[config.mk]
export PLATFORM = ihp-sg13g2
export DESIGN_NAME = psoa_logit
export DESIGN_NICKNAME = d
export VERILOG_FILES = /design/src/rtl/psoa_logit.sv
export SDC_FILE = /design/constraint.sdc
export NUM_CORES = 1
export LEC_CHECK = 0
export BUFFER_PORTS_ARGS = -buffer_cell sg13g2_buf_4
export CAP_MARGIN = 0
export CORE_AREA = 18 18 235 238
export DETAILED_ROUTE_END_ITERATION = 6
export DIE_AREA = 0 0 253 256
export HOLD_SLACK_MARGIN = 0.15
export PLACE_DENSITY = 0.5
export SETUP_SLACK_MARGIN = 0.02
export SKIP_CTS_REPAIR_TIMING = 1
export SLEW_MARGIN = 25
export SYNTH_ARGS = -nofsm -noshare
export SYNTH_HDL_FRONTEND = slang
export SYNTH_SLANG_ARGS = --single-unit
[constraint.sdc]
create_clock -name clk -period 3.53 [get_ports clk]
set_input_delay 0.706 -clock clk [delete_from_list [all_inputs] [get_ports clk]]
set_output_delay 0.706 -clock clk [all_outputs]
set_load 0.1 [all_outputs]
[src/rtl/psoa_logit.sv]
`default_nettype none
// psoa_logit: inverse sigmoid by MSB-first bisection of |x| against psoa_sigmoid.
// Optional macro PSOA_LOGIT_ROUND_EN adds one extra evaluation that rounds to nearest.

module psoa_logit #(
  parameter int MAG_BITS  = 13,
  parameter int FRAC_BITS = 10,
  parameter int SIG_LAT   = 1
) (
  input  logic        clk,
  input  logic        reset_n,
  input  logic        in_valid,
  output logic        in_ready,
  input  logic [15:0] y_in,
  output logic        out_valid,
  input  logic        out_ready,
  output logic [15:0] x_out,
  output logic        sat
);

  localparam int TW = FRAC_BITS + 1;
  localparam int BW = $clog2(MAG_BITS);
  localparam int WW = $clog2(SIG_LAT + 1);
  localparam logic [TW-1:0]       ONE     = TW'(1 << FRAC_BITS);
  localparam logic [TW-1:0]       HALF    = TW'(1 << (FRAC_BITS - 1));
  localparam logic [MAG_BITS-1:0] MAG_MAX = '1;

  typedef enum logic [2:0] {IDLE, FOLD, DRIVE, WAIT, CMP, DONE} state_t;

  state_t              state_q;
  logic [TW-1:0]       yc_q, t_q;
  logic                neg_q, rnd_q, in_ready_q, out_valid_q, sat_q;
  logic [MAG_BITS-1:0] m_q, c_q, m_d;
  logic [15:0]         fm_q, fm_d, x_out_q;
  logic [BW-1:0]       b_q;
  logic [WW-1:0]       w_q;
  logic [15:0]         f_x, t_ext, d1, d0, x_mag;
  logic                take, round_up, last_cmp, go_round;

  psoa_sigmoid #(.LAT(SIG_LAT)) u_sig (
    .clk    (clk),
    .reset_n(reset_n),
    .x      (16'(c_q)),
    .f_x    (f_x)
  );

  always_comb begin
    t_ext    = 16'(t_q);
    take     = (f_x <= t_ext);
    d1       = (f_x >= t_ext) ? (f_x - t_ext) : (t_ext - f_x);
    d0       = t_ext - fm_q;
    // c_q == m_q marks the dummy evaluation issued when m is already at the limit
    round_up = (c_q != m_q) && (d1 < d0);
    m_d      = m_q;
    fm_d     = fm_q;
    if (state_q == CMP) begin
      if (rnd_q) begin
        if (round_up) begin
          m_d  = c_q;
          fm_d = f_x;
        end
      end else if (take) begin
        m_d  = c_q;
        fm_d = f_x;
      end
    end
    x_mag = 16'(m_d);
`ifdef PSOA_LOGIT_ROUND_EN
    last_cmp = (state_q == CMP) && rnd_q;
    go_round = (state_q == CMP) && !rnd_q && (b_q == '0);
`else
    last_cmp = (state_q == CMP) && (b_q == '0);
    go_round = 1'b0;
`endif
  end

  always_ff @(posedge clk or negedge reset_n) begin
    if (!reset_n) begin
      state_q     <= IDLE;
      yc_q        <= '0;
      t_q         <= '0;
      neg_q       <= 1'b0;
      rnd_q       <= 1'b0;
      m_q         <= '0;
      fm_q        <= '0;
      c_q         <= '0;
      b_q         <= '0;
      w_q         <= '0;
      in_ready_q  <= 1'b0;
      out_valid_q <= 1'b0;
      x_out_q     <= '0;
      sat_q       <= 1'b0;
    end else begin
      m_q  <= m_d;
      fm_q <= fm_d;
      case (state_q)
        IDLE: begin
          in_ready_q <= 1'b1;
          if (in_valid && in_ready_q) begin
            yc_q       <= (y_in > 16'(ONE)) ? ONE : y_in[TW-1:0];
            in_ready_q <= 1'b0;
            state_q    <= FOLD;
          end
        end
        FOLD: begin
          if (yc_q >= HALF) begin
            t_q   <= yc_q;
            neg_q <= 1'b0;
          end else begin
            t_q   <= ONE - yc_q;
            neg_q <= 1'b1;
          end
          m_q     <= '0;
          // sigmoid(0) is one half; the rounding pass needs f(m) even if m stays 0
          fm_q    <= 16'(HALF);
          b_q     <= BW'(MAG_BITS - 1);
          rnd_q   <= 1'b0;
          state_q <= DRIVE;
        end
        DRIVE: begin
          if (rnd_q) c_q <= (m_q == MAG_MAX) ? m_q : m_q + MAG_BITS'(1);
          else       c_q <= m_q | (MAG_BITS'(1) << b_q);
          w_q     <= '0;
          state_q <= WAIT;
        end
        WAIT: begin
          if (w_q == WW'(SIG_LAT - 1)) state_q <= CMP;
          else                         w_q     <= w_q + WW'(1);
        end
        CMP: begin
          if (last_cmp) begin
            out_valid_q <= 1'b1;
            x_out_q     <= neg_q ? (~x_mag + 16'd1) : x_mag;
            sat_q       <= (m_d == MAG_MAX);
            state_q     <= DONE;
          end else if (go_round) begin
            rnd_q   <= 1'b1;
            state_q <= DRIVE;
          end else begin
            b_q     <= b_q - BW'(1);
            state_q <= DRIVE;
          end
        end
        DONE: begin
          if (out_ready) begin
            out_valid_q <= 1'b0;
            in_ready_q  <= 1'b1;
            state_q     <= IDLE;
          end
        end
        default: state_q <= IDLE;
      endcase
    end
  end

  assign in_ready  = in_ready_q;
  assign out_valid = out_valid_q;
  assign x_out     = x_out_q;
  assign sat       = sat_q;

endmodule

// Forward model: 1/(1+e^-x) on Q5.10, linear interpolation between knots every 0.25.
module psoa_sigmoid #(
  parameter int LAT = 1
) (
  input  logic        clk,
  input  logic        reset_n,
  input  logic [15:0] x,
  output logic [15:0] f_x
);

  function automatic logic [10:0] knot(input logic [5:0] k);
    case (k)
      6'd0:  knot = 11'd512;   6'd1:  knot = 11'd576;   6'd2:  knot = 11'd637;
      6'd3:  knot = 11'd695;   6'd4:  knot = 11'd749;   6'd5:  knot = 11'd796;
      6'd6:  knot = 11'd837;   6'd7:  knot = 11'd872;   6'd8:  knot = 11'd902;
      6'd9:  knot = 11'd926;   6'd10: knot = 11'd946;   6'd11: knot = 11'd962;
      6'd12: knot = 11'd975;   6'd13: knot = 11'd986;   6'd14: knot = 11'd994;
      6'd15: knot = 11'd1000;  6'd16: knot = 11'd1006;  6'd17: knot = 11'd1010;
      6'd18: knot = 11'd1013;  6'd19: knot = 11'd1015;  6'd20: knot = 11'd1017;
      6'd21: knot = 11'd1019;  6'd22: knot = 11'd1020;  6'd23: knot = 11'd1021;
      6'd24: knot = 11'd1021;  6'd25: knot = 11'd1022;  6'd26: knot = 11'd1022;
      6'd27: knot = 11'd1023;  6'd28: knot = 11'd1023;  6'd29: knot = 11'd1023;
      6'd30: knot = 11'd1023;  default: knot = 11'd1024;
    endcase
  endfunction

  logic [15:0] mag, f_d;
  logic [12:0] mag_c;
  logic [10:0] lo, hi, pos;
  logic [18:0] prod;
  logic [15:0] pipe_q [LAT];

  always_comb begin
    mag   = x[15] ? (~x + 16'd1) : x;
    mag_c = (mag > 16'd8191) ? 13'd8191 : mag[12:0];
    lo    = knot({1'b0, mag_c[12:8]});
    hi    = knot({1'b0, mag_c[12:8]} + 6'd1);
    prod  = 19'(hi - lo) * 19'(mag_c[7:0]);
    pos   = lo + 11'(prod >> 8);
    f_d   = x[15] ? 16'(11'd1024 - pos) : 16'(pos);
  end

  always_ff @(posedge clk or negedge reset_n) begin
    if (!reset_n) begin
      for (int i = 0; i < LAT; i++) pipe_q[i] <= '0;
    end else begin
      pipe_q[0] <= f_d;
      for (int i = 1; i < LAT; i++) pipe_q[i] <= pipe_q[i-1];
    end
  end

  assign f_x = pipe_q[LAT-1];

endmodule
`default_nettype wire

Word level (Yosys, flattened, before mapping)
Memory sizes are Yosys's and may differ from the RTL's.
Cells that the tools add are included.
- multiply operators: 1
- shifts and indexed selects: 1
- muxes and demuxes: 24
- bitwise operators: 2
- $lt $le $gt $ge: 4
- divide/modulo/power cells: 0
- add/subtract/negate cells: 7
- reductions and logical operators: 14
- equality and inequality tests: 11
- operators with widths (operator ; number):
    13-bit two-way mux ; 4
    11-bit two-way mux ; 3
    19-bit by 8-bit multiplier with 19-bit output ; 1
    3-bit case mux with 6 select lines ; 1
    16-bit by 1-bit adder with 16-bit output (second input constant) ; 1
    16-bit by 11-bit > comparator with 1-bit output (second input constant) ; 1
    16-bit two-way mux ; 1
    13-bit NOT with 16-bit output ; 1
    13-bit == test (second input constant) ; 1
    13-bit > comparator (second input constant) ; 1
    13-bit OR ; 1
    1-bit by 4-bit left shift with 13-bit output (first input constant) ; 1
    3-bit two-way mux ; 4
    11-bit by 11-bit subtractor with 12-bit output ; 1
    11-bit adder ; 1
    11-bit by 10-bit >= comparator with 1-bit output (second input constant) ; 1
    11-bit less-or-equal comparator ; 1
    11-bit subtractor (first input constant) ; 1
    2-bit != test (second input constant) ; 5
    4-bit case mux with 2 select lines ; 1
    2-bit AND reduction ; 4
    2-bit nonzero test ; 4
    5-bit by 1-bit adder with 6-bit output (second input constant) ; 1
    3-bit by 2-bit == test with 1-bit output (second input constant) ; 2
    other kinds (11) ; 21
- RAM bits: 0
- register bits after elaboration: 87
- latch bits: 0
- memories kept: 2
- ROM bits: 704
- word-level logic and storage cells: 79
- memories (name ; words ; bits a word ; rd ports ; clocked after memory_dff ; write ports ; line ; RTL):
    (name not given) ; 32 ; 11 ; 1 ; 0 ; 0 ; 174 ; case (k)
    (name not given) ; 32 ; 11 ; 1 ; 0 ; 0 ; 174 ;

Logic depth before layout (Yosys ltp)
Gate-level depths: netlist of run 1.
An unclocked memory read counts as a cell.
- depth in word-level cells: 8
- mapped depth: 24
- mapped depth without buffers: 18

By module
Synthesis of run 1 repeated with hierarchy kept, for this count alone.
- cells, all modules: 1603
- area total of the unflattened synthesis: 19559.4 um2
- by module, submodules not included (module ; times used ; cells each ; seq. area each (um2) ; area an instance (um2)):
    psoa_sigmoid ; 1 ; 1114 ; 538.9 ; 11855.9
    psoa_logit ; 1 ; 489 ; 3576.2 ; 7703.6

Worst setup path after synthesis of run 1
Ideal clock, no wire load.
- path kind: reg2reg
- start: register c_q[9]
- end: register u_sig.pipe_q, in the netlist u_sig.f_x[7]
- arrival time: 3.002 ns
- slack: 0.391 ns
- cell stages (with the launch flop): 25
- library setup time: 0.137 ns
- required time: 3.393 ns
- path buffers: 6
- cell sequence: dfrbpq_1 buf_16 nor2b_1 buf_2 a22oi_1 buf_4 a22oi_1 buf_2 mux2_1 o21ai_1 o21ai_1 buf_1 or2_1 a221oi_1 or3_1 buf_1 a21o_1 and4_1 nand4_1 a21oi_1 a22oi_1 a221oi_1 a21oi_1 o21ai_1 a221oi_1
- cells in the longest elaborated chain, start to end: 8
- elaborated cells on any way between the ends: 9
- RTL lines (element ; line ; RTL):
    from (decl) ; 33 ; logic [MAG_BITS-1:0] m_q, c_q, m_d;
    from (signal assigned) ; 121 ; if (rnd_q) c_q <= (m_q == MAG_MAX) ? m_q : m_q + MAG_BITS'(1);
    from (signal assigned) ; 122 ; else c_q <= m_q | (MAG_BITS'(1) << b_q);
    13-bit > comparator ; 197 ; mag_c = (mag > 16'd8191) ? 13'd8191 : mag[12:0];
    13-bit two-way mux (*) ; 197 ;
    5-bit by 1-bit adder with 6-bit output ; 199 ; hi = knot({1'b0, mag_c[12:8]} + 6'd1);
    memory 32 x 11 bit ; - ;
    11-bit two-way mux ; 174 ;
    11-bit by 11-bit subtractor with 12-bit output ; 200 ; prod = 19'(hi - lo) * 19'(mag_c[7:0]);
    19-bit by 8-bit multiplier with 19-bit output ; 200 ;
    11-bit adder (*) ; 201 ; pos = lo + 11'(prod >> 8);
    net u_sig.f_d[7] ; 189 ; logic [15:0] mag, f_d;
    to (decl) ; 193 ; logic [15:0] pipe_q [LAT];
The timed path passes the listed nets; every way through them passes the cells marked *.
A chain may end at the register's enable or synchronous reset.

Worst setup path after layout of run 1
- start: register c_q[8]
- end: register u_sig.pipe_q, in the netlist u_sig.f_x[5]
Same word-level chain as after synthesis.

==> results of run 1 <==
[flip-flops by register name (all words and copies together) (netlist names)]
register / flops
t_q: 11
c_q: 13
x_out: 14
sat: 1
b_q: 4
state_q: 3
m_q: 13
in_ready: 1
yc_q: 11
u_sig.f_x: 11
out_valid: 1
neg_q: 1
[layout by cell type (no fill, tap or decap), types with 3 or more instances in the layout]
| master | instances |
|---|---|
| buf_1 | 196 |
| o21ai_1 | 141 |
| nand2_1 | 123 |
| nor2_1 | 84 |
| dfrbpq_1 | 80 |
| a21oi_1 | 77 |
| inv_1 | 67 |
| xnor2_1 | 56 |
| buf_4 | 44 |
| and2_1 | 34 |
| buf_2 | 34 |
| xor2_1 | 30 |
| a22oi_1 | 30 |
| nand3_1 | 29 |
| nor3_1 | 27 |
| nor2b_1 | 24 |
| a221oi_1 | 24 |
| a21o_1 | 23 |
| nand4_1 | 20 |
| nand2b_1 | 17 |
| buf_16 | 16 |
| or2_1 | 15 |
| a21oi_2 | 15 |
| mux2_1 | 15 |
| and4_1 | 10 |
| and3_1 | 9 |
| or3_1 | 9 |
| nor3_2 | 8 |
| nand3b_1 | 7 |
| nor2b_2 | 6 |
| nor4_2 | 6 |
| nor4_1 | 5 |
| buf_8 | 5 |
| dfrbpq_2 | 4 |
| inv_2 | 3 |
| and3_2 | 3 |
[final timing paths]
check                           cells past startpoint  slack (ns)            to
worst max-delay path                               23        0.11  u_sig.f_x[5]
worst min-delay path                                2        0.29        t_q[7]
worst max register to register                     23        0.11  u_sig.f_x[5]
worst min register to register                      2        0.29        t_q[7]
max in group asynchronous                           5        2.01  u_sig.f_x[4]
min in group asynchronous                           1        0.62      x_out[2]
[layer usage]
layer	global-route usage	vias up	share of wire
Metal5	0	-	0
Metal4	0.00196	0	0.039
Metal3	0.101	187	0.45
Metal2	0.151	3666	0.52
Metal1	-	4243	-
[final cells by class]
class,count,area (um^2),share of cell area
multi-input combinational,857,8780,0.532
sequential,84,4120,0.250
timing repair buffer,278,2460,0.149
clock buffer,17,749,0.0454
inverter,58,321,0.0195
clock inverter,12,65.3,0.00396
[power groups by stage]
stage | Clock, W | Sequential, W | Combinational, W
5_1_grt | 0.00107 | 0.00161 | 0.00176
4_1_cts | 0.00103 | 0.00159 | 0.00146
6_report | 0.00101 | 0.00159 | 0.00158
2_1_floorplan | 0 | 0.00158 | 0.00111
3_3_place_gp | 0 | 0.00160 | 0.00145
3_5_place_dp | 0 | 0.00160 | 0.00145
[logic make-up (layout without fill, tap and decap cells)]
kind of cell | Yosys count | in the layout | synth area share
AO/OA/AOI/OAI | 312 | 312 | 0.224
buffers and inverters | 147 | 365 | 0.0890
flip-flops | 84 | 84 | 0.295
multiplexers | 16 | 16 | 0.0222
XOR/XNOR | 86 | 86 | 0.0894
AND/OR/NAND/NOR | 443 | 443 | 0.280
[stage by stage]
step | power [W] | util | cells | instance area, um^2 | setup WS, ns
finish | 0.00419 | 0.354 | 1306 | 16500 | 0.109
global route | 0.00444 | 0.354 | 1306 | 16500 | -0.151
CTS | 0.00408 | 0.338 | 1244 | 15800 | -0.0809
detailed placement | 0.00305 | 0.321 | 1215 | 15000 | -0.0578
global placement | 0.00305 | 0.321 | 1215 | 15000 | -0.0391
floorplan | 0.00269 | - | 1088 | 14000 | 0.391
[worst register-to-register path, stage by stage (launching register included)]
cell,delay [ns]
dfrbpq_2,0.21
buf_4,0.12
buf_2,0.09
nor2b_2,0.11
a21oi_2,0.07
a22oi_1,0.21
buf_1,0.13
o21ai_1,0.06
o21ai_1,0.24
a221oi_1,0.15
nor4_2,0.23
buf_1,0.12
xor2_1,0.12
buf_2,0.13
or3_1,0.12
buf_1,0.08
o21ai_1,0.08
nor4_2,0.24
o21ai_1,0.18
a221oi_1,0.21
o21ai_1,0.12
a21oi_2,0.09
buf_1,0.09
xnor2_1,0.09
==> reports/results.txt, run 1 <==
Fmax = 292 MHz
NetSw = 0.00137 W
Clock sink total = 84
Root Buffer = buf_8
Max-cap check violation count = 0
Syn nets = 1108
Initial Utilization = 0.299
Final #Nets = 1316
Buffers on Ports = 38
Clock Power Share = 0.241
Vias per cell = 6.20
DR WL Metal3 = 13.6 mm
Final GP Congestion = 0.489
Routed WL = 30.6 mm
Grt ovf = 0
Worst EP required = 3.70 ns
Sw Share = 0.328
Post-DR wirelength/cell = 23.5 um
Worst-path cell with the longest stage delay = o21ai_1
Syn Inst Count = 1088
Comb power frac = 0.379
Ys flop type = dfrbpq_1
Chip Height = 256 um
Die X = 253 um
CP arrival = 3.59 ns
Synth top area share = 0.295
Peak VDD IR = 4.26 mV
# DRC = 0
Well Taps = 0
Synth area leader = dfrbpq_1
Post-Syn Area = 0.0140 mm^2
Avg Cell Area, Syn = 12.8 um^2
Hold slack final = 0.287 ns
H-tree Lvls = 4
Failing checks = max-fanout violations
CTS clk-pin slew, worst paths = 0.03 ns
GR Util All Layers = 0.0620
Yosys warnings = 1
Routed via count = 8096
Clock buffer count from CTS = 17
Die footprint = 0.0648 mm^2
I/O Pins = 39
Share of layout cells above drive strength 1 = 0.116
Worst-path cell chain = buf_4 -> buf_2 -> nor2b_2 -> a21oi_2 -> a22oi_1 -> buf_1 -> o21ai_1 -> o21ai_1 -> a221oi_1 -> nor4_2 -> buf_1 -> xor2_1 -> buf_2 -> or3_1 -> buf_1 -> o21ai_1 -> nor4_2 -> o21ai_1 -> a221oi_1 -> o21ai_1 -> a21oi_2 -> buf_1 -> xnor2_1
First-pass GRT wire length = 48.3 mm
Layout overhead on the synthesized area = 18.1%
Internal = 0.00281 W
RSZ-0062 raised after global routing = true
Cell family with most CP delay = compound AO/OA/AOI/OAI gates
CP most frequent cell = o21ai_1
Largest net degree at the start of global routing = 17
Worst Setup Start Kind = flop
Clk buf depth = 2
Most common cell in the netlist = o21ai_1
Hold path startpoint = t_q[7]
Final ANT Viol Nets = 0
Detailed router's first-iteration violation count = 328
Reg-to-reg startpoint = c_q[8]
Critical Path Source = c_q[8]
CP bufs+invs = 7
Worst Tran Pin Value = 0.341 ns
Min-delay worst type = reg2reg
Clk Latency, worst-skew pair = 0.30 ns
Final Critical Period = 3.42 ns
Setup TNS = 0 ns
Synth Register Bits = 84
Leakage = 1960 nW
Final setup skew = 0.0107 ns
PwrDens = 254 mW/mm^2
Router iterations before antenna repair = 4
CP Class = reg2reg
Row Count = 57
Initial antenna violation count = 0
Rel. slew slack = 0.864
Synth cell count leaders = o21ai_1, nand2_1, a21oi_1
Synth cell types = 37
N_diodes = 0
Max-slew violations = 0
Hold Vio Cnt, Final = 0
Pins over their fanout limit = 1
Status = finished with violations
Metal4 wire length = 1.20 mm
Sequential share of the synthesized area = 0.295
CTS tree = done
Period utilization = 0.969
Vias in the first global route = 7883
Sequential power share = 0.380
Fill count = 3117
Setup violators final = 0
DP HPWL = 24.5 mm
Setup crit end kind = flop
Top area cells in the synthesized netlist = dfrbpq_1, o21ai_1, nand2_1
Area of the core = 0.0466 mm^2
Metal2 WL = 15.8 mm
Critical Path Fanout Max = 7
CP max stage delay = 0.24 ns
Note: power is estimated with default switching activity, not from simulation.
==> inputs of run 2 (changes only) <==
--- a/config.mk
+++ b/config.mk
@@ -5,11 +5,12 @@
 export SDC_FILE = /design/constraint.sdc
 export NUM_CORES = 1
 export LEC_CHECK = 0
+export ABC_CLOCK_PERIOD_IN_PS = 3530
 export BUFFER_PORTS_ARGS = -buffer_cell sg13g2_buf_4
 export CAP_MARGIN = 0
-export CORE_AREA = 18 18 235 238
+export CORE_AREA = 18 18 269 209
 export DETAILED_ROUTE_END_ITERATION = 6
-export DIE_AREA = 0 0 253 256
+export DIE_AREA = 0 0 287 227
 export HOLD_SLACK_MARGIN = 0.15
 export PLACE_DENSITY = 0.5
 export SETUP_SLACK_MARGIN = 0.02
==> run 2 against run 1 <==
Net effect: the flow still finishes with violations (max-fanout violations); maximum frequency decreased by 1.8%; final cell count decreased by 0.61%; clock skew decreased by 0.0061 ns; global-route usage increased by 0.24 points; largest power group unchanged.
==> reports/results.txt, run 2 (synthesized netlist as in run 1, its figures left out) <==
Final Critical Period = 3.48 ns
RSZ-0062 raised after global routing = true
CP max stage delay = 0.24 ns
Well Taps = 0
Die footprint = 0.0651 mm^2
First-pass GRT wire length = 50.2 mm
Leakage = 1990 nW
Final setup skew = 0.00452 ns
CP Class = reg2reg
Setup crit end kind = flop
Footprint of the multi-input gates = 0.00873 mm^2
Min-delay worst type = reg2reg
Final #Nets = 1308
CP arrival = 3.65 ns
Vias in the first global route = 8120
Peak VDD IR = 3.57 mV
Root Buffer = buf_8
Period utilization = 0.987
CTS tree = done
Clk Latency, worst-skew pair = 0.30 ns
GR Util All Layers = 0.0644
Final GP Congestion = 0.493
# DRC = 0
Clock sink total = 84
Worst Tran Pin Value = 0.335 ns
FF/Latch Area = 0.00412 mm^2
Status = finished with violations
Largest net degree at the start of global routing = 17
PwrDens = 257 mW/mm^2
Max-slew violations = 0
Setup violators final = 0
Buffers on Ports = 38
Die X = 287 um
Router iterations before antenna repair = 5
Initial Utilization = 0.295
Failing checks = max-fanout violations
Critical Path Fanout Max = 8
CTS clk-pin slew, worst paths = 0.03 ns
Share of layout cells above drive strength 1 = 0.101
CP most frequent cell = buf_2
Worst EP required = 3.70 ns
Commonest non-fill, non-tap cells in the layout = buf_1, o21ai_1, nand2_1
Detailed router's first-iteration violation count = 363
Clk buf depth = 2
Hold slack final = 0.284 ns
N_diodes = 0
Grt ovf = 0
Area of the core = 0.0474 mm^2
Placed cells = 1220
Routed WL = 31.8 mm
Initial antenna violation count = 0
Fill count = 3213
DP HPWL = 25.6 mm
I/O Pins = 39
Fmax = 287 MHz
Pins over their fanout limit = 1
Routed via count = 8085
Most common cell after layout, fill and taps aside = buf_1
Final ANT Viol Nets = 0
Layout overhead on the synthesized area = 17.5%
Hold Vio Cnt, Final = 0
Post-DR wirelength/cell = 24.5 um
Setup TNS = 0 ns
Clock buffer count from CTS = 17
Final Non-Filler Cells = 1298
Chip Height = 227 um
Row Count = 50
Vias per cell = 6.23
Worst-path cell with the longest stage delay = a221oi_1
Rel. slew slack = 0.866
Cell area after placement = 0.0151 mm^2
H-tree Lvls = 4
Max-cap check violation count = 0
Max reg flops = 14
Design Area, Final = 0.0164 mm^2
Worst Setup Start Kind = flop
run 2: cell count changes in the layout (fill, tap and decap cells not counted), sizes merged:
cell / previous run / this run
buf: 295 / 287
run 2: final timing paths:
path	to	from	slack [ns]	cells past startpoint
setup / recovery	u_sig.f_x[8]	c_q[9]	0.05	25
hold / removal	x_out[3]	x_out[3]	0.28	2
setup reg to reg	u_sig.f_x[8]	c_q[9]	0.05	25
hold reg to reg	x_out[3]	x_out[3]	0.28	2
max in group asynchronous	t_q[2]	reset_n	2.17	4
min in group asynchronous	x_out[5]	reset_n	0.62	1
run 2: final cells by class:
cell class	instances	share of cell area
repair buffers	270	0.147
inverters	58	0.0196
clock inverters	12	0.00398
clock buffers	17	0.0457
flip-flops and latches	84	0.251
multi-input cells	857	0.532
run 2: stage by stage:
stage / util / power (W) / setup slack, ns
2_1_floorplan: - / 0.00269 / 0.391
3_3_place_gp: 0.318 / 0.00313 / -0.0572
3_5_place_dp: 0.318 / 0.00313 / -0.0809
4_1_cts: 0.335 / 0.00415 / -0.0914
5_1_grt: 0.346 / 0.00446 / -0.165
6_report: 0.346 / 0.00421 / 0.0476
run 2: critical path, delay by kind of cell (launching register included):
kind,cells,cell delay (ns)
simple gates,6,0.67
xor+xnor,2,0.30
flops,1,0.22
compound gates,10,1.38
buf+inv,7,0.79
run 2: metal layers:
metal / vias up / routed length, um / global-route usage
Metal5: - / 51 / 0
Metal4: 6 / 634 / 0.000660
Metal3: 140 / 16400 / 0.125
Metal2: 3706 / 14700 / 0.132
Metal1: 4233 / - / -
run 2: report_power, final:
| part | switching [W] | total, W | internal [W] |
|---|---|---|---|
| sequential | 0.0000961 | 0.00160 | 0.00151 |
| combinational | 0.000976 | 0.00160 | 0.000626 |
| clock | 0.000313 | 0.00100 | 0.000688 |
==> inputs of run 3 (changes only) <==
--- a/config.mk
+++ b/config.mk
@@ -8,11 +8,11 @@
 export ABC_CLOCK_PERIOD_IN_PS = 3530
 export BUFFER_PORTS_ARGS = -buffer_cell sg13g2_buf_4
 export CAP_MARGIN = 0
-export CORE_AREA = 18 18 269 209
+export CORE_AREA = 18 18 196 155
 export DETAILED_ROUTE_END_ITERATION = 6
-export DIE_AREA = 0 0 287 227
+export DIE_AREA = 0 0 214 173
 export HOLD_SLACK_MARGIN = 0.15
-export PLACE_DENSITY = 0.5
+export PLACE_DENSITY = 0.84
 export SETUP_SLACK_MARGIN = 0.02
 export SKIP_CTS_REPAIR_TIMING = 1
 export SLEW_MARGIN = 25
==> run 3 against run 2 <==
Net effect: the run still ends with max-fanout violations unresolved; register-to-register slack improved by 0.04 ns; worst setup slack improved by 0.038 ns; clock skew rose by 0.0054 ns; global-route usage rose by 4.1 points; cell area fell by 0.12%; critical endpoint is now u_sig.f_x[7]; highest routed layer unchanged.
==> reports/results.txt, run 3 (synthesized netlist as in run 1, its figures left out) <==
Worst EP required = 3.69 ns
CP max stage delay = 0.30 ns
Most common cell after layout, fill and taps aside = buf_1
Vias per cell = 6.68
Rel. slew slack = 0.855
Max reg flops = 14
Initial Utilization = 0.578
CP most frequent cell = o21ai_1
Leakage = 600 nW
Setup violators final = 0
Root Buffer = buf_8
Fill count = 1172
Pins over their fanout limit = 1
# DRC = 0
FF/Latch Area = 0.00412 mm^2
Layout overhead on the synthesized area = 17.3%
Well Taps = 0
Buffers on Ports = 38
Row Count = 36
N_diodes = 0
Clock sink total = 84
Router iterations before antenna repair = 5
RSZ-0062 raised after global routing = true
GR Util All Layers = 0.105
Die footprint = 0.0370 mm^2
Share of layout cells above drive strength 1 = 0.123
Chip Height = 173 um
Clk buf depth = 2
PwrDens = 257 mW/mm^2
Max-cap check violation count = 0
Final #Nets = 1291
Clk Latency, worst-skew pair = 0.30 ns
CTS clk-pin slew, worst paths = 0.03 ns
CP bufs+invs = 8
Worst-path cell with the longest stage delay = a221oi_1
Vias in the first global route = 7848
Max-slew violations = 0
Footprint of the multi-input gates = 0.00883 mm^2
Worst Setup Start Kind = flop
Setup crit end kind = flop
H-tree Lvls = 4
Largest net degree at the start of global routing = 17
Fmax = 290 MHz
Post-DR wirelength/cell = 24.4 um
Routed WL = 31.2 mm
Initial antenna violation count = 0
PnR worst setup slack = 0.0860 ns
Clock buffer count from CTS = 17
Critical Path Source = c_q[10]
Final ANT Viol Nets = 0
Critical Path Fanout Max = 7
Period utilization = 0.976
Detailed router's first-iteration violation count = 672
Hold path startpoint = t_q[7]
CTS tree = done
Failing checks = max-fanout violations
Die X = 214 um
Worst Tran Pin Value = 0.364 ns
DP HPWL = 22.7 mm
Final GP Congestion = 0.539
Overall Power = 0.00420 W
Final setup skew = 0.00995 ns
First-pass GRT wire length = 47.5 mm
Routed via count = 8563
Hold Vio Cnt, Final = 0
I/O Pins = 39
Min-delay worst type = reg2reg
Peak VDD IR = 7.10 mV
Commonest non-fill, non-tap cells in the layout = buf_1, o21ai_1, nand2_1
CP Class = reg2reg
Place WS = -0.137 ns
Grt ovf = 0
Area of the core = 0.0242 mm^2
Cell family with most CP delay = compound AO/OA/AOI/OAI gates
Reg-to-reg startpoint = c_q[10]
Status = finished with violations
Final Critical Period = 3.44 ns
CP arrival = 3.61 ns
run 3: cell count changes in the layout (fill, tap and decap cells not counted), moves of 5 or more:
cell / delta
buf_2: +5
buf_1: -23
nor2_1: -5
nor2_2: +5
a21oi_1: -9
a21oi_2: +9
run 3: power by group:
part | internal, W | switching [W] | total [W]
combinational | 0.000594 | 0.00101 | 0.00160
clock | 0.000688 | 0.000302 | 0.000990
sequential | 0.00151 | 0.000105 | 0.00161
run 3: final timing paths:
| path | cells past startpoint | slack (ns) | to |
|---|---|---|---|
| setup reg to reg | 26 | 0.09 | u_sig.f_x[7] |
| hold reg to reg | 2 | 0.29 | t_q[7] |
| max in group asynchronous | 4 | 2.09 | yc_q[7] |
| min in group asynchronous | 1 | 0.62 | m_q[5] |
| hold / removal | 2 | 0.29 | t_q[7] |
| setup / recovery | 26 | 0.09 | u_sig.f_x[7] |
run 3: per-stage QoR:
stage	cell area, um^2	hold slack (ns)	setup TNS, ns	cells	util
6_report	16400	0.289	0	1281	0.678
5_1_grt	16400	0.297	-0.401	1281	0.678
4_1_cts	15400	0.288	-0.384	1201	0.638
3_5_place_dp	14600	0.279	-0.355	1172	0.604
3_3_place_gp	14600	0.276	0	1172	0.604
2_1_floorplan	14000	0.262	0	1088	-
run 3: worst register-to-register path: stages, from the launching register on:
cell	delay, ns
dfrbpq_2	0.21
buf_8	0.10
buf_8	0.07
nor2b_2	0.06
a22oi_1	0.14
buf_1	0.12
a221oi_1	0.30
buf_1	0.16
or3_1	0.09
o21ai_1	0.05
o21ai_1	0.13
buf_4	0.15
xnor2_1	0.11
xnor2_1	0.12
buf_2	0.11
xnor2_1	0.10
buf_1	0.12
nand2_1	0.11
o21ai_1	0.15
nor4_2	0.07
buf_2	0.11
nor3_2	0.14
a22oi_1	0.09
a221oi_1	0.19
a21oi_2	0.12
o21ai_1	0.11
a221oi_1	0.08
run 3: layout make-up:
| cell class | instances | share of cell area |
|---|---|---|
| Clock buffer | 17 | 0.0457 |
| Clock inverter | 12 | 0.00399 |
| Inverter | 58 | 0.0196 |
| Multi-Input combinational cell | 857 | 0.539 |
| Sequential cell | 84 | 0.252 |
| Timing Repair Buffer | 253 | 0.140 |
run 3: routing by layer:
metal / up-vias / track usage / wire (um)
Metal1: 4193 / - / -
Metal2: 3888 / 0.245 / 14800
Metal3: 467 / 0.178 / 14000
Metal4: 15 / 0.00363 / 2310
Metal5: - / 0 / 70
